`config.mk`:
```
export PLATFORM = ihp-sg13g2
export DESIGN_NAME = vga_frame_sched
export DESIGN_NICKNAME = d
export VERILOG_FILES = /design/src/rtl/vga_frame_sched.sv
export SDC_FILE = /design/constraint.sdc
export NUM_CORES = 1
export LEC_CHECK = 0
export ABC_AREA = 1
export ABC_CLOCK_PERIOD_IN_PS = 3650
export BUFFER_PORTS_ARGS = -buffer_cell sg13g2_buf_2
export CAP_MARGIN = 30
export CORE_ASPECT_RATIO = 0.5
export CORE_UTILIZATION = 35
export CTS_BUF_LIST = sg13g2_buf_4
export DETAILED_ROUTE_END_ITERATION = 12
export MAX_ROUTING_LAYER = Metal4
export PLACE_DENSITY = 0.53
export SKIP_CTS_REPAIR_TIMING = 1
export SKIP_LAST_GASP = 1
export SLEW_MARGIN = 20
export SYNTH_ARGS = -nofsm -noshare
export SYNTH_HDL_FRONTEND = slang
export SYNTH_SLANG_ARGS = --single-unit
```
`constraint.sdc`:
```
create_clock -name vga_clk -period 3.65 [get_ports vga_clk]
set_input_delay 0.9125 -clock vga_clk [delete_from_list [all_inputs] [get_ports vga_clk]]
set_output_delay 0.9125 -clock vga_clk [all_outputs]
set_load 0.01 [all_outputs]
```
`src/rtl/vga_frame_sched.sv`:
```
// vga_frame_sched: frame scheduler and pixel compositor between game logic and
// the VGA timing driver.
//   - Detects the last visible pixel and raises a registered frame_end pulse.
//   - Opens one update window per frame (upd_req/upd_ack handshake) during
//     vertical blanking. Sprite positions are committed only on upd_ack, and
//     only while the window is open.
//   - Composites player / obstacle / background colours combinationally from
//     posx/posy. Reports player/obstacle overlap once per frame.
// Ports:
//   vga_clk, rst            pixel clock, async active-high reset
//   posx, posy              raster position from driver (0 outside display)
//   pause                   suppresses new update requests
//   clr_ovr                 clears the sticky overrun flag
//   upd_ack, new_*          ack pulse with the next sprite positions
//   upd_req                 update request to game logic
//   rgb_data                composited pixel colour
//   frame_cnt               completed frame count (wraps)
//   collide                 overlap seen during the last completed frame
//   overrun                 sticky: a window closed without an ack
module vga_frame_sched #(
    parameter int         H_LAST   = 640,
    parameter int         V_LAST   = 490,
    parameter int         SPR_W    = 16,
    parameter int         SPR_H    = 16,
    parameter int         WINDOW   = 24000,
    parameter logic [2:0] P_COLOR  = 3'b010,
    parameter logic [2:0] O_COLOR  = 3'b100,
    parameter logic [2:0] BG_COLOR = 3'b001
) (
    input  logic        vga_clk,
    input  logic        rst,
    input  logic [9:0]  posx,
    input  logic [9:0]  posy,
    input  logic        pause,
    input  logic        clr_ovr,
    input  logic        upd_ack,
    input  logic [9:0]  new_px,
    input  logic [9:0]  new_py,
    input  logic [9:0]  new_ox,
    input  logic [9:0]  new_oy,
    output logic        upd_req,
    output logic [2:0]  rgb_data,
    output logic [15:0] frame_cnt,
    output logic        collide,
    output logic        overrun
);

    localparam int CW = (WINDOW > 1) ? $clog2(WINDOW) : 1;

    typedef enum logic {IDLE, REQ} state_t;

    state_t        state;
    logic [CW-1:0] win_cnt;
    logic [9:0]    px, py, ox, oy;
    logic          frame_end;
    logic          hit;

    logic in_p, in_o, visible, overlap, last_px, timeout;

    // Box tests widened to 11 bits so a box placed near 1023 does not wrap.
    assign in_p = ({1'b0, posx} >= {1'b0, px}) && ({1'b0, posx} < ({1'b0, px} + 11'(SPR_W))) &&
                  ({1'b0, posy} >= {1'b0, py}) && ({1'b0, posy} < ({1'b0, py} + 11'(SPR_H)));
    assign in_o = ({1'b0, posx} >= {1'b0, ox}) && ({1'b0, posx} < ({1'b0, ox} + 11'(SPR_W))) &&
                  ({1'b0, posy} >= {1'b0, oy}) && ({1'b0, posy} < ({1'b0, oy} + 11'(SPR_H)));

    assign visible = (posx != 10'd0) && (posy != 10'd0) &&
                     (posx <= 10'(H_LAST)) && (posy <= 10'(V_LAST));
    assign overlap = in_p && in_o && visible;
    assign last_px = (posx == 10'(H_LAST)) && (posy == 10'(V_LAST));
    // Last cycle of the window; an ack in the same cycle takes precedence.
    assign timeout = (state == REQ) && (win_cnt == CW'(WINDOW - 1));

    always_comb begin
        rgb_data = BG_COLOR;
        if (posx == 10'd0 || posy == 10'd0) rgb_data = 3'b000;
        else if (in_p)                      rgb_data = P_COLOR;
        else if (in_o)                      rgb_data = O_COLOR;
    end

    always_ff @(posedge vga_clk or posedge rst) begin
        if (rst) begin
            state     <= IDLE;
            win_cnt   <= '0;
            upd_req   <= 1'b0;
            px        <= '0;
            py        <= '0;
            ox        <= '0;
            oy        <= '0;
            frame_end <= 1'b0;
            frame_cnt <= '0;
            collide   <= 1'b0;
            hit       <= 1'b0;
            overrun   <= 1'b0;
        end else begin
            frame_end <= last_px;

            // frame_cnt and collide change on the same edge that raises
            // frame_end, so the overlap of the last pixel itself still counts.
            if (last_px) begin
                frame_cnt <= frame_cnt + 16'd1;
                collide   <= hit || overlap;
                hit       <= 1'b0;
            end else if (overlap) begin
                hit <= 1'b1;
            end

            // Set wins over clear.
            overrun <= (timeout && !upd_ack) || (overrun && !clr_ovr);

            case (state)
                IDLE: begin
                    upd_req <= 1'b0;
                    win_cnt <= '0;
                    if (frame_end && !pause) begin
                        state   <= REQ;
                        upd_req <= 1'b1;
                    end
                end
                REQ: begin
                    if (upd_ack) begin
                        px      <= new_px;
                        py      <= new_py;
                        ox      <= new_ox;
                        oy      <= new_oy;
                        upd_req <= 1'b0;
                        state   <= IDLE;
                    end else if (timeout) begin
                        upd_req <= 1'b0;
                        state   <= IDLE;
                    end else begin
                        win_cnt <= win_cnt + 1'b1;
                    end
                end
                default: begin
                    state   <= IDLE;
                    upd_req <= 1'b0;
                end
            endcase
        end
    end

endmodule

```
==> results by group, run 1 <==
Status
  • Status: complete, but fails checks
  • Failing checks: max-fanout violations

Worst setup path
  • Slowest CP cell: nand4_1
  • Worst Setup SP: posx[1]
  • Worst R2R Start: frame_cnt[0]
  • FF-to-FF End: frame_cnt[15]
  • Worst setup EP type: primary output
  • Capture point of the critical path: rgb_data[1]
  • WP data required: 2.74 ns
  • Startpoint Class: primary input
  • Max FO, Critical Path: 4
  • CP peak stage delay: 0.18 ns
  • Critical path class: in -> out
  • R2r setup slk: 2.01 ns
  • Critical path data arrival time: 2.07 ns
  • R2r worst-path depth: 12
  • Cell Chain, Critical Path: buf_2 > inv_1 > nor2_1 > nor2_1 > nand2_1 > nand2_1 > nand2_1 > nand2_1 > nand2_1 > nand2_1 > nand2_1 > nand2_1 > nand2_1 > nand2_1 > nor2_1 > nand4_1 > inv_1 > buf_2
  • Most frequent cell on the critical path: nand2_1

STA
  • Max-slew headroom: 90.4%
  • Post-Route Skew: 0.00743 ns
  • Fin crit share: 81.8%
  • Unrepaired setup endpoints after global routing: false
  • Crit path time final: 2.99 ns
  • Max-fanout violation count: 1
  • Setup TNS: 0 ns
  • Final Hold Fails: 0
  • # setup viols final: 0
  • Fmax achieved: 335 MHz
  • Worst Tran Pin Value: 0.240 ns
  • Slew Viols, Final: 0
  • Setup ws final: 0.664 ns

Yosys
  • Mapped Area: 8270 um2
  • Mux share of post-synthesis cell area: 3.29%
  • Ys Warns: 1
  • Cell variety after synth: 28
  • Compound-gate portion of the synthesized area: 13.0%
  • Sequential share of the synthesized area: 45.6%
  • Net Count, Synth: 657
  • Largest family of logic cells by synthesized area: simple AND/OR/NAND/NOR gates
  • Synth Instances: 592
  • Syn_area_per_cell: 14.0 um2
  • Post-synthesis xor/xnor area fraction: 5.09%
  • Post-synthesis simple-gate area fraction: 24.8%
  • Register bit total from synthesis: 77

Die
  • Die ar.: 36300 um2
  • Die height: 144 um
  • Rows: 28
  • Core Footprint: 23000 um2
  • Starting density of the core: 36.0%
  • Tapcells: 0
  • DIE WIDTH: 252 um
  • # IOs: 87

Clocking
  • CTS tree: done
  • Htree depth: 4
  • Worst-Skew Late Latency: 0.29 ns
  • CTS buffer count: 17
  • CTS Root Cell: buf_4
  • Worst-case clock buffer depth: 2
  • Worst-path clk slew: 0.04 ns
  • Clock Sinks: 77

Global routing
  • GRT overflow: 0
  • Largest net degree at the start of global routing: 17
  • Initial antenna violation count: 0
  • Vias in the first global route: 4259
  • GR Util All Layers: 8.74%
  • First-pass GRT wire length: 26.2 mm

Drt
  • WL/cell: 23.5 um
  • Vias per cell: 5.71
  • Post-DRT Antenna Nets: 0
  • Metal3 wire len: 7.59 mm
  • Via count of the routed design: 4023
  • 1st-pass router iterations: 4
  • Initial DRC Count: 167
  • Routed WL: 16.6 mm
  • Metal4 WL: 205 um
  • Length of routed wiring on Metal2: 8.76 mm
  • DR DRC count: 0

Layout
  • Most common cell after layout, fill and taps aside: nand2_1
  • Area growth syn-to-layout: 13.1%
  • Layout cell share with drive strength beyond 1: 19.0%
  • Final Cell Area: 9360 um2
  • Layout Nets: 768
  • FILL cells: 1503
  • Most frequent cells in the layout: 110 x nand2_1, 96 x inv_1, 87 x buf_2
  • ANT cells: 0

Worst hold path
  • Hold/Removal Path Class: reg -> reg

Power
  • Worst VDD drop: 1.72 mV
  • Leakage: 880 nW
  • PwrDens: 164 nW/um2

Place
  • Pre-CTS WS: 0.689 ns
  • GP Congestion: 0.585
  • DP Area: 9090 um2
  • IO Port Bufs: 86
  • DP Wirelength: 13.5 mm

Flow run
  • # Max-Cap Violations: 0
==> synthesized netlist by cell type (all sizes together) <==
library cell | n | area share (%)
nand3b | 1 | 0.15
nor3 | 9 | 1.3
buf | 16 | 1.4
nor2b | 6 | 0.66
nand2b | 9 | 0.99
nor2 | 71 | 6.5
inv | 100 | 6.8
dfrbpq | 77 | 46
a21o | 2 | 0.31
xnor2 | 22 | 3.9
nand3 | 16 | 1.8
nor4 | 5 | 1.1
o21ai | 20 | 2.2
nand4 | 12 | 1.6
a22oi | 43 | 5.6
mux2 | 15 | 3.3
nand2 | 118 | 11
a221oi | 1 | 0.18
xor2 | 7 | 1.2
a21oi | 42 | 4.7
==> layer usage <==
layer	vias up	share of wire, %	global-route usage (%)
Metal5	-	0	-
Metal4	0	1.2	0
Metal3	34	46	10.4
Metal2	1783	53	15.2
Metal1	2206	-	-
==> registers in the layout (all words and copies together), names as in the netlist, 10 cells and up <==
signal,flops
oy,10
px,10
win_cnt,15
py,10
ox,10
frame_cnt,16
==> metrics by stage <==
step           hold slack, ns  total power, mW  utilization, %  cells
6_report                0.291             1.54            40.7    704
5_1_grt                 0.307             1.59            40.7    704
4_1_cts                 0.295             1.55            40.7    704
3_5_place_dp            0.276             1.18            39.6    684
3_3_place_gp            0.275             1.18            39.6    684
2_1_floorplan           0.279             1.14               -    592
==> worst max-delay path: cells and delay by family <==
kind,cells,cell delay [ns]
buf+inv,4,0.27
simple gates,14,0.91
==> area by class of cell <==
cell class	count	area, um2	area share [%]
Multi-Input combinational cell	399	3820	40.8
Sequential cell	77	3770	40.3
Clock buffer	17	247	2.64
Clock inverter	3	16.3	0.175
Timing Repair Buffer	108	942	10.1
Inverter	100	561	5.99
==> report_power, final <==
group | total (mW) | switching (mW) | internal (mW)
registers | 1.09 | 0.0000259 | 1.09
logic | 0.0759 | 0.0452 | 0.0306
clock network | 0.373 | 0.200 | 0.172
==> cells by family (layout without fill, tap and decap cells) <==
logic type	Yosys count	after routing
AO/OA/AOI/OAI	108	108
XOR/XNOR	29	29
buffers and inverters	116	228
flip-flops	77	77
multiplexers	15	15
AND/OR/NAND/NOR	247	247
==> how the worst min path moves through the flow <==
stage | startpoint | end | cells after the start
CTS | frame_cnt[15] | frame_cnt[15] | 1
detailed placement | frame_cnt[15] | frame_cnt[15] | 1
floorplan | py[1] | py[1] | 2
global route | frame_cnt[15] | frame_cnt[15] | 1
global placement | frame_cnt[15] | frame_cnt[15] | 1
finish | frame_cnt[15] | frame_cnt[15] | 1
No activity file was read; power rests on OpenSTA's default activity.
==> run 2, diff against run 1 <==
--- a/config.mk
+++ b/config.mk
@@ -6,7 +6,7 @@
 export NUM_CORES = 1
 export LEC_CHECK = 0
 export ABC_AREA = 1
-export ABC_CLOCK_PERIOD_IN_PS = 3650
+export ABC_CLOCK_PERIOD_IN_PS = 2900
 export BUFFER_PORTS_ARGS = -buffer_cell sg13g2_buf_2
 export CAP_MARGIN = 30
 export CORE_ASPECT_RATIO = 0.5
==> constraint.sdc (replaced) <==
create_clock -name vga_clk -period 2.9 [get_ports vga_clk]
set_input_delay 0.725 -clock vga_clk [delete_from_list [all_inputs] [get_ports vga_clk]]
set_output_delay 0.725 -clock vga_clk [all_outputs]
set_load 0.01 [all_outputs]
==> results by group, run 2 (synthesis results as in run 1) <==
STA
  • Fin crit share: 90.0%
  • Final Hold Fails: 0 (unchanged)
  • Crit path time final: 2.61 ns
  • Worst Tran Pin Value: 0.288 ns (+0.0475 ns)
  • Setup ws final: 0.289 ns (-0.375 ns)
  • # setup viols final: 0 (unchanged)
  • Fmax achieved: 383 MHz
  • Post-Route Skew: 0.00903 ns (+0.00161 ns)
  • Max-slew headroom: 88.5% (-1.9 points)
  • Unrepaired setup endpoints after global routing: false
  • Setup TNS: 0 ns (unchanged)
  • Max-fanout violation count: 1 (unchanged)
  • Slew Viols, Final: 0 (unchanged)
  • Hold WS: 0.287 ns (-0.00454 ns)

Status
  • Failing checks: max-fanout violations
  • Status: complete, but fails checks

Layout
  • ANT cells: 0 (unchanged)
  • Layout cell share with drive strength beyond 1: 19.1% (+0.088 points)
  • Non-filler cells, final: 706 (+0.28%)
  • Most frequent cells in the layout: 110 x nand2_1, 96 x inv_1, 88 x buf_2
  • Max FFs per register: 16 (unchanged)
  • Layout Nets: 770 (+0.26%)
  • Area growth syn-to-layout: 13.3%
  • FILL cells: 1494 (-0.60%)
  • Largest regs: frame_cnt (16), win_cnt (15)
  • Util after Layout: 40.8% (+0.071 points)
  • Most common cell after layout, fill and taps aside: nand2_1
  • Largest register by flop count: frame_cnt

Place
  • DP Wirelength: 13.6 mm (+0.88%)
  • GP Congestion: 0.580 (-0.87%)
  • Dpl cells: 686 (+0.29%)
  • IO Port Bufs: 86 (unchanged)
  • Pre-CTS WS: 0.311 ns (-0.377 ns)

Drt
  • Metal4 WL: 126 um (-39%)
  • Via count of the routed design: 4020 (-0.075%)
  • Vias per cell: 5.69 (-0.36%)
  • Routed WL: 16.8 mm (+1.2%)
  • WL/cell: 23.7 um (+0.92%)
  • Metal3 wire len: 7.46 mm (-1.6%)
  • Initial DRC Count: 187 (+12%)
  • Length of routed wiring on Metal2: 9.17 mm (+4.6%)
  • Post-DRT Antenna Nets: 0 (unchanged)
  • 1st-pass router iterations: 4 (unchanged)
  • DR DRC count: 0 (unchanged)

Flow run
  • # Max-Cap Violations: 0 (unchanged)

Die
  • DIE WIDTH: 252 um (unchanged)
  • # IOs: 87 (unchanged)
  • Die ar.: 36300 um2 (unchanged)
  • Starting density of the core: 36.0% (unchanged)
  • Core Footprint: 23000 um2 (unchanged)
  • Rows: 28 (unchanged)
  • Die height: 144 um (unchanged)
  • Tapcells: 0 (unchanged)

Worst setup path
  • Max FO, Critical Path: 6 (+2)
  • Critical path data arrival time: 1.89 ns (-0.18 ns)
  • R2r setup slk: 1.29 ns (-0.72 ns)
  • R2r worst-path depth: 14 (+2)
  • WP data required: 2.17 ns (-0.57 ns)
  • Worst R2R Start: win_cnt[0]
  • Worst setup EP type: primary output
  • Startpoint Class: primary input
  • FF-to-FF End: win_cnt[11]
  • Critical path class: in -> out

Global routing
  • GR Util All Layers: 8.99% (+0.25 points)
  • Largest net degree at the start of global routing: 17 (unchanged)
  • Vias in the first global route: 4279 (+0.47%)
  • Initial antenna violation count: 0 (unchanged)
  • GRT overflow: 0 (unchanged)
  • First-pass GRT wire length: 26.9 mm (+2.4%)

Clocking
  • Worst-Skew Late Latency: 0.29 ns (about the same)
  • Worst-path clk slew: 0.04 ns (about the same)
  • CTS buffer count: 17 (unchanged)
  • Clock Sinks: 77 (unchanged)
  • CTS tree: done
  • Htree depth: 4 (unchanged)
  • CTS Root Cell: buf_4
  • Worst-case clock buffer depth: 2 (unchanged)

Worst hold path
  • Hold/Removal Path Class: reg -> reg
  • Hold Startpoint: frame_cnt[15]
  • Worst hold stages: 1 (unchanged)
  • End of the worst hold path: frame_cnt[15]

Power
  • Worst VDD drop: 2.71 mV (+58%)
  • PwrDens: 207 nW/um2 (+26%)
  • Leakage: 880 nW (about the same)
run 2: cell types whose count changed in the layout (fill, tap and decap cells not counted), sizes merged:
cell,before,now
buf,125,127
run 2: area by class of cell:
class	instances	area, um2	share of cell area [%]
clock inverter	3	16.3	0.174
multi-input combinational	399	3820	40.7
sequential	77	3770	40.3
timing repair buffer	110	958	10.2
inverter	100	561	5.98
clock buffer	17	247	2.63
run 2: layer usage:
metal   vias up  track usage (%)  share of wire [%]
Metal4        0                0               0.75
Metal1     2206                -                  -
Metal2     1775             16.0                 55
Metal3       39             10.4                 45
Metal5        -                -                  0
run 2: worst max-delay path, cell delays in order:
cell and delay (ns):
buf_2 0.07, inv_1 0.10, nand2_1 0.07, nand2_1 0.04, nand3_1 0.06, nand2_1 0.07
nand2_1 0.06, nand2_1 0.04, nand2_1 0.06, nand2_1 0.04, nand2_1 0.05, nand2_1 0.04
nand2_1 0.05, nand2_1 0.06, nand4_1 0.19, inv_1 0.06, buf_2 0.09
run 2: where the power goes:
part           switching, mW  internal (mW)  total [mW]
clock                  0.252          0.217       0.470
sequential         0.0000303           1.37        1.37
combinational         0.0573         0.0387      0.0961
total                  0.310           1.63        1.94
run 2: worst max-delay path by stage:
stage,start,end,slack (ns),cells after the start
after CTS,posy[1],rgb_data[1],0.31,17
after detailed placement,posy[1],rgb_data[1],0.31,17
final,posy[1],rgb_data[1],0.29,17
after floorplan,rst,collide,0.63,1
after global routing,posx[1],rgb_data[1],0.16,18
after global placement,posy[1],rgb_data[1],0.33,17
run 2: stage by stage:
stage / area [um2] / total power [mW]
after floorplan: 8270 / 1.44
after global placement: 9110 / 1.49
after detailed placement: 9110 / 1.48
after CTS: 9370 / 1.96
after global routing: 9370 / 2.01
final: 9370 / 1.94
==> run 3, diff against run 2 <==
--- a/config.mk
+++ b/config.mk
@@ -6,7 +6,7 @@
 export NUM_CORES = 1
 export LEC_CHECK = 0
 export ABC_AREA = 1
-export ABC_CLOCK_PERIOD_IN_PS = 2900
+export ABC_CLOCK_PERIOD_IN_PS = 2500
 export BUFFER_PORTS_ARGS = -buffer_cell sg13g2_buf_2
 export CAP_MARGIN = 30
 export CORE_ASPECT_RATIO = 0.5
==> constraint.sdc (replaced) <==
create_clock -name vga_clk -period 2.5 [get_ports vga_clk]
set_input_delay 0.625 -clock vga_clk [delete_from_list [all_inputs] [get_ports vga_clk]]
set_output_delay 0.625 -clock vga_clk [all_outputs]
set_load 0.01 [all_outputs]
==> results by group, run 3 (synthesis results as in run 1) <==
Global routing
  • First-pass GRT wire length: 27.0 mm (+0.54%)
  • GR Util All Layers: 8.93% (-0.060 points)
  • GRT overflow: 0 (unchanged)
  • Largest net degree at the start of global routing: 17 (unchanged)
  • Vias in the first global route: 4295 (+0.37%)
  • Initial antenna violation count: 0 (unchanged)

Clocking
  • Worst-Skew Late Latency: 0.29 ns (about the same)
  • Clock Sinks: 77 (unchanged)
  • CTS buffer count: 17 (unchanged)
  • Htree depth: 4 (unchanged)
  • Worst-case clock buffer depth: 2 (unchanged)
  • CTS tree: done
  • Worst-path clk slew: 0.04 ns (about the same)
  • CTS Root Cell: buf_4

Layout
  • Util after Layout: 40.9% (+0.13 points)
  • Most common cell after layout, fill and taps aside: nand2_1
  • Most frequent cells in the layout: 108 x nand2_1, 94 x inv_1, 88 x buf_2
  • Largest register by flop count: frame_cnt
  • Largest regs: frame_cnt (16), win_cnt (15)
  • Final Cell Area: 9400 um2 (+0.33%)
  • Area growth syn-to-layout: 13.7%
  • Layout cell share with drive strength beyond 1: 20.1% (+0.96 points)
  • Layout Nets: 771 (+0.13%)
  • Max FFs per register: 16 (unchanged)
  • ANT cells: 0 (unchanged)

Worst setup path
  • Cell family with most CP delay: simple AND/OR/NAND/NOR gates
  • Max FO, Critical Path: 3 (-3)
  • Cell Chain, Critical Path: buf_2 > inv_1 > nand2_1 > nand2_1 > nand2_1 > nand2_1 > nand2_1 > nand2_1 > nand2_1 > nand2_1 > nand2_1 > nand2_1 > nand2_1 > nor2b_2 > nand3_1 > nor2b_1 > buf_2
  • Worst setup EP type: primary output
  • Startpoint Class: primary input
  • Most frequent cell on the critical path: nand2_1
  • CP peak stage delay: 0.13 ns (-0.06 ns)
  • Slowest CP cell: nand3_1
  • Critical path data arrival time: 1.72 ns (-0.17 ns)
  • WP data required: 1.88 ns (-0.29 ns)
  • Critical path class: in -> out
  • Buf/Inv on CP: 3 (-1)

Drt
  • Vias per cell: 5.66 (-0.54%)
  • Routed WL: 16.8 mm (+0.45%)
  • 1st-pass router iterations: 4 (unchanged)
  • DR DRC count: 0 (unchanged)
  • WL/cell: 23.8 um (+0.31%)
  • Post-DRT Antenna Nets: 0 (unchanged)
  • Initial DRC Count: 145 (-22%)
  • Via count of the routed design: 4004 (-0.40%)

STA
  • Crit path time final: 2.35 ns
  • Worst Tran Pin Value: 0.243 ns (-0.0448 ns)
  • Hold WS: 0.297 ns (+0.0102 ns)
  • # setup viols final: 0 (unchanged)
  • Fin crit share: 93.8%
  • Post-Route Skew: 0.00636 ns (-0.00267 ns)
  • Fmax achieved: 426 MHz
  • Final Hold Fails: 0 (unchanged)
  • Max-slew headroom: 90.3% (+1.8 points)
  • Slew Viols, Final: 0 (unchanged)
  • Max-fanout violation count: 1 (unchanged)
  • Setup TNS: 0 ns (unchanged)
  • Unrepaired setup endpoints after global routing: true
  • Setup ws final: 0.154 ns (-0.135 ns)

Place
  • DP Area: 9110 um2 (unchanged)
  • DP Wirelength: 13.7 mm (+0.54%)
  • GP Congestion: 0.584 (+0.72%)
  • IO Port Bufs: 86 (unchanged)
  • Pre-CTS WS: 0.0933 ns (-0.218 ns)

Die
  • Die ar.: 36300 um2 (unchanged)
  • Tapcells: 0 (unchanged)
  • Rows: 28 (unchanged)
  • Die height: 144 um (unchanged)
  • Starting density of the core: 36.0% (unchanged)
  • # IOs: 87 (unchanged)
  • Core Footprint: 23000 um2 (unchanged)
  • DIE WIDTH: 252 um (unchanged)

Flow run
  • # Max-Cap Violations: 0 (unchanged)

Power
  • Worst VDD drop: 9.21 mV (+240%)
  • PwrDens: 240 nW/um2 (+16%)
  • Leakage: 883 nW (+0.27%)

Status
  • Status: complete, but fails checks
  • Failing checks: max-fanout violations

Worst hold path
  • Hold/Removal Path Class: reg -> reg
run 3: cell types whose count changed in the layout (fill, tap and decap cells not counted), sizes merged:
cell / change
buf: +1
run 3: where the power goes:
| part | internal [mW] | switching, mW |
|---|---|---|
| registers | 1.59 | 0.0000400 |
| logic | 0.0456 | 0.0677 |
| clock network | 0.251 | 0.303 |
| total | 1.89 | 0.371 |
run 3: path summary, 6_finish.rpt:
path | start | end | slack (ns) | depth (start not counted)
setup / recovery | posy[0] | rgb_data[0] | 0.15 | 17
hold / removal | upd_req | upd_req | 0.30 | 2
setup reg to reg | frame_cnt[0] | frame_cnt[15] | 0.87 | 12
hold reg to reg | upd_req | upd_req | 0.30 | 2
max in group asynchronous | rst | py[7] | 1.28 | 4
min in group asynchronous | rst | ox[1] | 0.66 | 2
run 3: routing by layer:
metal   wire (um)  share of wire (%)  vias up  GRT usage [%]
Metal5          0                  0        -              -
Metal4        112               0.67        0              0
Metal3       7650                 45       37           10.6
Metal2       9070                 54     1759           15.6
Metal1          -                  -     2208              -
run 3: final cells by class:
type,count,area (um2)
clock buffer,17,247
fill,1480,13600
multi-input combinational,399,3840
sequential,77,3770
inverter,100,564
timing repair buffer,111,965
clock inverter,3,16.3
run 3: worst min-delay path, delay by kind of cell (launching register included):
family | cells | cell delay, ns
flip-flops | 1 | 0.18
AND/OR/NAND/NOR | 2 | 0.08
run 3: per-stage QoR:
step                cells  power [mW]
finish                707        2.26
global route          707        2.33
CTS                   706        2.28
detailed placement    686        1.72
global placement      686        1.72
floorplan             592        1.67
